<file path="config.mk">
export PLATFORM = asap7
export DESIGN_NAME = piece_motion_ctrl
export DESIGN_NICKNAME = d
export VERILOG_FILES = /design/src/rtl/piece_motion_ctrl.sv
export SDC_FILE = /design/constraint.sdc
export NUM_CORES = 1
export LEC_CHECK = 0
export BUFFER_PORTS_ARGS = -buffer_cell BUFx2_ASAP7_75t_R
export CAP_MARGIN = 20
export CORE_MARGIN = 1.5
export CORE_UTILIZATION = 60
export CORNER = BC
export CTS_BUF_LIST = BUFx8_ASAP7_75t_R
export DETAILED_ROUTE_END_ITERATION = 8
export MAX_ROUTING_LAYER = M5
export PLACE_DENSITY = 0.85
export REMOVE_ABC_BUFFERS = 1
export SYNTH_ARGS = -nofsm -noshare
export SYNTH_HDL_FRONTEND = slang
export SYNTH_SLANG_ARGS = --single-unit
</file>
<file path="constraint.sdc">
# times in ps, capacitances in fF
create_clock -name clk -period 250 [get_ports clk]
set_input_delay 37.5 -clock clk [delete_from_list [all_inputs] [get_ports clk]]
set_output_delay 37.5 -clock clk [all_outputs]
set_load 1 [all_outputs]
</file>
<file path="src/rtl/piece_motion_ctrl.sv">
// Falling-piece position/rotation controller: every move goes through a board
// collision check; handles rotation, hard drop, lock delay and game over.
//
// state    | meaning
// ---------+-----------------------------------------------
// ST_EMPTY | no piece in play, only spawn accepted
// ST_IDLE  | piece active, one command accepted per cycle
// ST_CHECK | candidate presented on chk_*, chk_req high
module piece_motion_ctrl #(
  parameter int BOARD_W    = 10,
  parameter int BOARD_H    = 20,
  parameter int XW         = 4,
  parameter int YW         = 5,
  parameter int SPAWN_X    = 3,
  parameter int SPAWN_Y    = 0,
  parameter int LOCK_DELAY = 2
) (
  input  logic          clk,
  input  logic          reset_n,
  input  logic          spawn,
  input  logic          tick,
  input  logic          move_left,
  input  logic          move_right,
  input  logic          move_down,
  input  logic          rotate,
  input  logic          hard_drop,
  output logic          chk_req,
  output logic [XW-1:0] chk_x,
  output logic [YW-1:0] chk_y,
  output logic [1:0]    chk_rot,
  input  logic          chk_done,
  input  logic          chk_ok,
  output logic [XW-1:0] cur_x,
  output logic [YW-1:0] cur_y,
  output logic [1:0]    cur_rot,
  output logic          active,
  output logic          busy,
  output logic          locked,
  output logic          game_over
);

  localparam logic [XW-1:0] X_MAX   = XW'(BOARD_W - 1);
  localparam logic [YW-1:0] Y_MAX   = YW'(BOARD_H - 1);
  localparam logic [XW-1:0] X_SPAWN = XW'(SPAWN_X);
  localparam logic [YW-1:0] Y_SPAWN = YW'(SPAWN_Y);
  localparam int            LCW     = $clog2(LOCK_DELAY + 1);
  localparam logic [LCW-1:0] LOCK_TC = LCW'(LOCK_DELAY);

  typedef enum logic [1:0] {ST_EMPTY, ST_IDLE, ST_CHECK} state_t;
  typedef enum logic [2:0] {K_SPAWN, K_HARD, K_DOWN, K_TICK, K_LEFT, K_RIGHT, K_ROT} kind_t;

  state_t         state_q, state_d;
  kind_t          kind_q, kind_d;
  logic [XW-1:0]  cur_x_q, cur_x_d, chk_x_q, chk_x_d;
  logic [YW-1:0]  cur_y_q, cur_y_d, chk_y_q, chk_y_d;
  logic [1:0]     cur_rot_q, cur_rot_d, chk_rot_q, chk_rot_d;
  logic           chk_req_q, chk_req_d;
  logic [LCW-1:0] lock_cnt_q, lock_cnt_d;
  logic           tick_pend_q, tick_pend_d;
  logic           active_q, active_d;
  logic           locked_q, locked_d;
  logic           game_over_q, game_over_d;

  logic           launch, bump_lock, do_lock;
  kind_t          l_kind;
  logic [XW-1:0]  l_x;
  logic [YW-1:0]  l_y;
  logic [1:0]     l_rot;
  logic [LCW-1:0] lock_inc;

  always_comb begin
    state_d     = state_q;
    kind_d      = kind_q;
    cur_x_d     = cur_x_q;
    cur_y_d     = cur_y_q;
    cur_rot_d   = cur_rot_q;
    chk_x_d     = chk_x_q;
    chk_y_d     = chk_y_q;
    chk_rot_d   = chk_rot_q;
    chk_req_d   = chk_req_q;
    lock_cnt_d  = lock_cnt_q;
    tick_pend_d = tick_pend_q;
    active_d    = active_q;
    locked_d    = 1'b0;
    game_over_d = 1'b0;
    launch      = 1'b0;
    bump_lock   = 1'b0;
    do_lock     = 1'b0;
    l_kind      = K_SPAWN;
    l_x         = cur_x_q;
    l_y         = cur_y_q;
    l_rot       = cur_rot_q;
    lock_inc    = lock_cnt_q + LCW'(1);

    case (state_q)
      ST_EMPTY: begin
        if (spawn) begin
          launch = 1'b1;
          l_kind = K_SPAWN;
          l_x    = X_SPAWN;
          l_y    = Y_SPAWN;
          l_rot  = 2'd0;
        end
      end

      ST_IDLE: begin
        if (spawn) begin
          launch = 1'b1;
          l_kind = K_SPAWN;
          l_x    = X_SPAWN;
          l_y    = Y_SPAWN;
          l_rot  = 2'd0;
        end else if (hard_drop) begin
          if (cur_y_q == Y_MAX) begin
            do_lock = 1'b1;
          end else begin
            launch = 1'b1;
            l_kind = K_HARD;
            l_y    = cur_y_q + YW'(1);
          end
        end else if (rotate) begin
          launch = 1'b1;
          l_kind = K_ROT;
          l_rot  = cur_rot_q + 2'd1;
        end else if (move_left) begin
          if (cur_x_q != '0) begin
            launch = 1'b1;
            l_kind = K_LEFT;
            l_x    = cur_x_q - XW'(1);
          end
        end else if (move_right) begin
          if (cur_x_q != X_MAX) begin
            launch = 1'b1;
            l_kind = K_RIGHT;
            l_x    = cur_x_q + XW'(1);
          end
        end else if (move_down || tick || tick_pend_q) begin
          // a soft drop leaves any pending gravity tick for a later cycle
          if (!move_down) tick_pend_d = 1'b0;
          l_kind = move_down ? K_DOWN : K_TICK;
          if (cur_y_q == Y_MAX) begin
            bump_lock = 1'b1;
          end else begin
            launch = 1'b1;
            l_y    = cur_y_q + YW'(1);
          end
        end
      end

      ST_CHECK: begin
        if (tick) tick_pend_d = 1'b1;
        if (chk_done) begin
          chk_req_d = 1'b0;
          state_d   = ST_IDLE;
          if (chk_ok) begin
            cur_x_d   = chk_x_q;
            cur_y_d   = chk_y_q;
            cur_rot_d = chk_rot_q;
            case (kind_q)
              K_SPAWN: begin
                active_d   = 1'b1;
                lock_cnt_d = '0;
              end
              K_DOWN, K_TICK: lock_cnt_d = '0;
              K_HARD: begin
                lock_cnt_d = '0;
                if (chk_y_q == Y_MAX) begin
                  do_lock = 1'b1;
                end else begin
                  launch = 1'b1;
                  l_kind = K_HARD;
                  l_x    = chk_x_q;
                  l_y    = chk_y_q + YW'(1);
                  l_rot  = chk_rot_q;
                end
              end
              default: ;
            endcase
          end else begin
            case (kind_q)
              K_SPAWN: begin
                game_over_d = 1'b1;
                active_d    = 1'b0;
                state_d     = ST_EMPTY;
              end
              K_HARD:         do_lock   = 1'b1;
              K_DOWN, K_TICK: bump_lock = 1'b1;
              default: ;
            endcase
          end
        end
      end

      default: state_d = ST_EMPTY;
    endcase

    if (bump_lock) begin
      if (lock_inc == LOCK_TC) do_lock = 1'b1;
      else                     lock_cnt_d = lock_inc;
    end

    if (do_lock) begin
      locked_d   = 1'b1;
      active_d   = 1'b0;
      lock_cnt_d = '0;
      state_d    = ST_EMPTY;
    end

    if (launch) begin
      state_d   = ST_CHECK;
      kind_d    = l_kind;
      chk_x_d   = l_x;
      chk_y_d   = l_y;
      chk_rot_d = l_rot;
      chk_req_d = 1'b1;
      if (l_kind == K_SPAWN) begin
        active_d    = 1'b0;
        tick_pend_d = 1'b0;
      end
    end
  end

  always_ff @(posedge clk or negedge reset_n) begin
    if (!reset_n) begin
      state_q     <= ST_EMPTY;
      kind_q      <= K_SPAWN;
      cur_x_q     <= X_SPAWN;
      cur_y_q     <= Y_SPAWN;
      cur_rot_q   <= 2'd0;
      chk_x_q     <= X_SPAWN;
      chk_y_q     <= Y_SPAWN;
      chk_rot_q   <= 2'd0;
      chk_req_q   <= 1'b0;
      lock_cnt_q  <= '0;
      tick_pend_q <= 1'b0;
      active_q    <= 1'b0;
      locked_q    <= 1'b0;
      game_over_q <= 1'b0;
    end else begin
      state_q     <= state_d;
      kind_q      <= kind_d;
      cur_x_q     <= cur_x_d;
      cur_y_q     <= cur_y_d;
      cur_rot_q   <= cur_rot_d;
      chk_x_q     <= chk_x_d;
      chk_y_q     <= chk_y_d;
      chk_rot_q   <= chk_rot_d;
      chk_req_q   <= chk_req_d;
      lock_cnt_q  <= lock_cnt_d;
      tick_pend_q <= tick_pend_d;
      active_q    <= active_d;
      locked_q    <= locked_d;
      game_over_q <= game_over_d;
    end
  end

  assign chk_req   = chk_req_q;
  assign chk_x     = chk_x_q;
  assign chk_y     = chk_y_q;
  assign chk_rot   = chk_rot_q;
  assign cur_x     = cur_x_q;
  assign cur_y     = cur_y_q;
  assign cur_rot   = cur_rot_q;
  assign active    = active_q;
  assign busy      = (state_q == ST_CHECK);
  assign locked    = locked_q;
  assign game_over = game_over_q;

endmodule

</file>
==> flow_metrics.py <==
metrics = {
    "routing": {
        "via_per_inst": 7.31,
        "post-route-drc-count": 0,
        "drt_wl_total_um": 844,
        "wl_m3_um": 419,
        "vias": 3091,
        "wl_per_cell_um": 2.00,
        "drt_iter0_drc": 79,
        "wl_m4_um": 97,
        "wirelength_m2_um": 297,
        "drt-pass1-iter-count": 3,
        "antenna_left": 0,
    },
    "floorplanning": {
        "io_pins": 38,
        "die_x_um": 10.8,
        "rows": 28,
        "initial_utilization": 0.618,
        "coreArea_um2": 58.4,
        "die-area_um2": 116,
        "die_height_um": 10.8,
    },
    "cts": {
        "cts_num_sinks": 34,
        "cts_resized": 0,
        "postCtsSetupRepairBufs": 0,
        "cts_hold_buf": 0,
        "cts_root_buf": "BUFx8",
        "clk_latency_ps": 36,
        "cts_tree": "built",
        "cts_buffers": 5,
        "htreeDepth": 2,
        "path_clk_slew_ps": 12,
        "ctsLongestPathBuffers": 2,
    },
    "sta": {
        "skew_ps": 2.28,
        "finalHoldViolations": 0,
        "maxSlewViolCount": 0,
        "worst_slew_pin_slew_ps": 118,
        "setup_viol": 0,
        "fmax_mhz": 4550,
        "fin_crit_ps": 220,
        "setup_tns_ps": 0,
        "rsz0062_at_grt": "no",
        "post-route-period-util": 0.879,
        "hold_ws_ps": 20.3,
        "slew_headroom": 0.632,
    },
    "critical_path": {
        "worstSetupStartpointType": "flip-flop",
        "slowest_stage": "DFFASRHQNx1",
        "end_kind": "flip-flop",
        "worst-path-buf-inv": 1,
        "crit_family": "compound AO/OA/AOI/OAI gates",
        "path_max_fanout": 7,
        "worstPathArrival_ps": 251,
        "crit_chain": "AND2x2 -> AND2x2 -> AO221x1 -> AO21x2 -> BUFx3 -> AO21x1 -> OA211x2",
        "crit_top_cell": "AND2x2",
        "slowest_delay_ps": 50,
        "worstPathRequired_ps": 282,
        "worstSetupPathType": "reg2reg",
    },
    "global_route": {
        "grt_max_degree": 35,
        "grt.overflow.total": 0,
        "grt_usage": 0.119,
        "first_global_vias": 2778,
        "grt_pass1_wl_um": 1330,
    },
    "final_layout": {
        "final_util": 0.734,
        "drive_above_1_share": 0.330,
        "seqCellArea_um2": 12.9,
        "diodes": 0,
        "final_net_count": 377,
        "area_growth_pct": 18.7,
        "multi_input_area_um2": 19.9,
        "n_fill_cell": 338,
    },
    "power_and_ir_drop": {
        "peakVddDrop_mv": 6.52,
        "p_per_area_mw_per_mm2": 32400,
        "p_leak_nw": 22.7,
    },
    "yosys": {
        "syn_area_um2": 36.1,
        "synth.distinct_cells": 35,
        "async_flop_share": 1.00,
        "yosysSeqAreaShare": 0.357,
        "synthFlopType": "DFFASRHQNx1",
        "synthTopCellsByCount": "45 x INVx1, 34 x DFFASRHQNx1, 28 x OR3x1",
        "ys_ff_latch": 34,
        "yosysMostFrequentCell": "INVx1",
        "yosys_warnings": 1,
        "avgSynthCellArea_um2": 0.124,
        "syn_inst": 292,
        "synth_top_area_cell": "DFFASRHQNx1",
        "synth_area_leaders": "DFFASRHQNx1 36%, OA21x2 7.1%, OR3x1 6.8%, AO21x1 6.1%, INVx1 5.5%",
        "synth_top_area_share": 0.357,
    },
    "placement": {
        "dp_hpwl_um": 641,
        "gp_congestion": 0.647,
        "io_buffers": 37,
    },
    "worst_hold_path": {
        "hp-class": "in2async",
    },
    "flow_run": {
        "maxCapViolations": 0,
    },
    "status": {
        "outcome": "finished clean",
    },
}
## report_power, final
part / switching, W / internal, W / total (W)
registers: 0.000100 / 0.000322 / 0.000422
clock network: 0.0000734 / 0.000110 / 0.000184
logic: 0.000389 / 0.000392 / 0.000781
## final timing paths
| path | endpoint | depth (start not counted) | slack [ps] | startpoint |
|---|---|---|---|---|
| max | chk_y[4]$_DFFE_PN0P_ | 7 | 30 | cur_x[2]$_DFFE_PN0P_ |
| max in group asynchronous | chk_x[0]$_DFFE_PN1P_ | 1 | 179 | reset_n |
| max reg2reg | chk_y[4]$_DFFE_PN0P_ | 7 | 30 | cur_x[2]$_DFFE_PN0P_ |
| min in group clk | state_q[1]$_DFFE_PN0P_ | 3 | 24 | chk_done |
| min reg2reg | chk_rot[1]$_DFFE_PN0P_ | 1 | 42 | chk_rot[1]$_DFFE_PN0P_ |
| min | cur_x[2]$_DFFE_PN0P_ | 1 | 20 | reset_n |
## cell usage in the layout (no fill, tap or decap), drive strengths merged, types with 5 or more instances in the layout
cell,synthesis,final
OR3,28,28
BUF,13,53
OR2,5,5
NOR2,9,9
DFFASRHQN,34,34
OA21,25,25
AND4,6,6
AND3,16,16
NAND2,16,16
OA211,12,12
INV,49,51
AOI21,11,11
AO21,26,26
TIEHI,1,34
AND2,10,10
## metrics by stage
step / std cells / total power, W / instance area, µm² / setup WS [ps]
6_report: 423 / 0.00139 / 42.8 / 30.3
5_1_grt: 423 / 0.00143 / 42.8 / 27.2
4_1_cts: 423 / 0.00138 / 42.8 / 33.7
3_5_place_dp: 415 / 0.00120 / 41.7 / 28.4
3_3_place_gp: 415 / 0.00119 / 41.7 / 31.6
2_1_floorplan: 312 / 0.000998 / 36.5 / 21.6
## per-layer routing
layer / vias up / share of wire / global-route usage
M4: 32 / 0.11 / 0.0196
M5: 0 / 0.034 / 0.0262
M6: 0 / 0 / -
M3: 278 / 0.50 / 0.184
M1: 1129 / - / -
M2: 1652 / 0.35 / 0.214
M7: - / 0 / -
## sequential cells by signal, summed over array words and instances, names as in the netlist
register and count:
state_q 2, lock_cnt_q 2, chk_x 4, active 1, cur_x 4, kind_q 3, locked 1, tick_pend_q 1
chk_y 5, game_over 1, chk_rot 2, chk_req 1, cur_y 5, cur_rot 2
## cell type report
cell class / instances / area share
inverter: 49 / 0.0521
timing repair buffer: 47 / 0.0834
clock buffer: 6 / 0.0245
tie: 34 / 0.0347
clock inverter: 2 / 0.00238
tap: 56 / 0.0381
multi-input combinational: 195 / 0.464
sequential: 34 / 0.301
## kinds of logic after synthesis
kind of cell | after synthesis | synth area share
simple gates | 100 | 0.254
compound gates | 91 | 0.279
buf+inv | 62 | 0.0913
flops | 34 | 0.357
xor+xnor | 4 | 0.0178
other cells | 1 | 0.00121
Note: power is estimated with default switching activity, not from simulation.
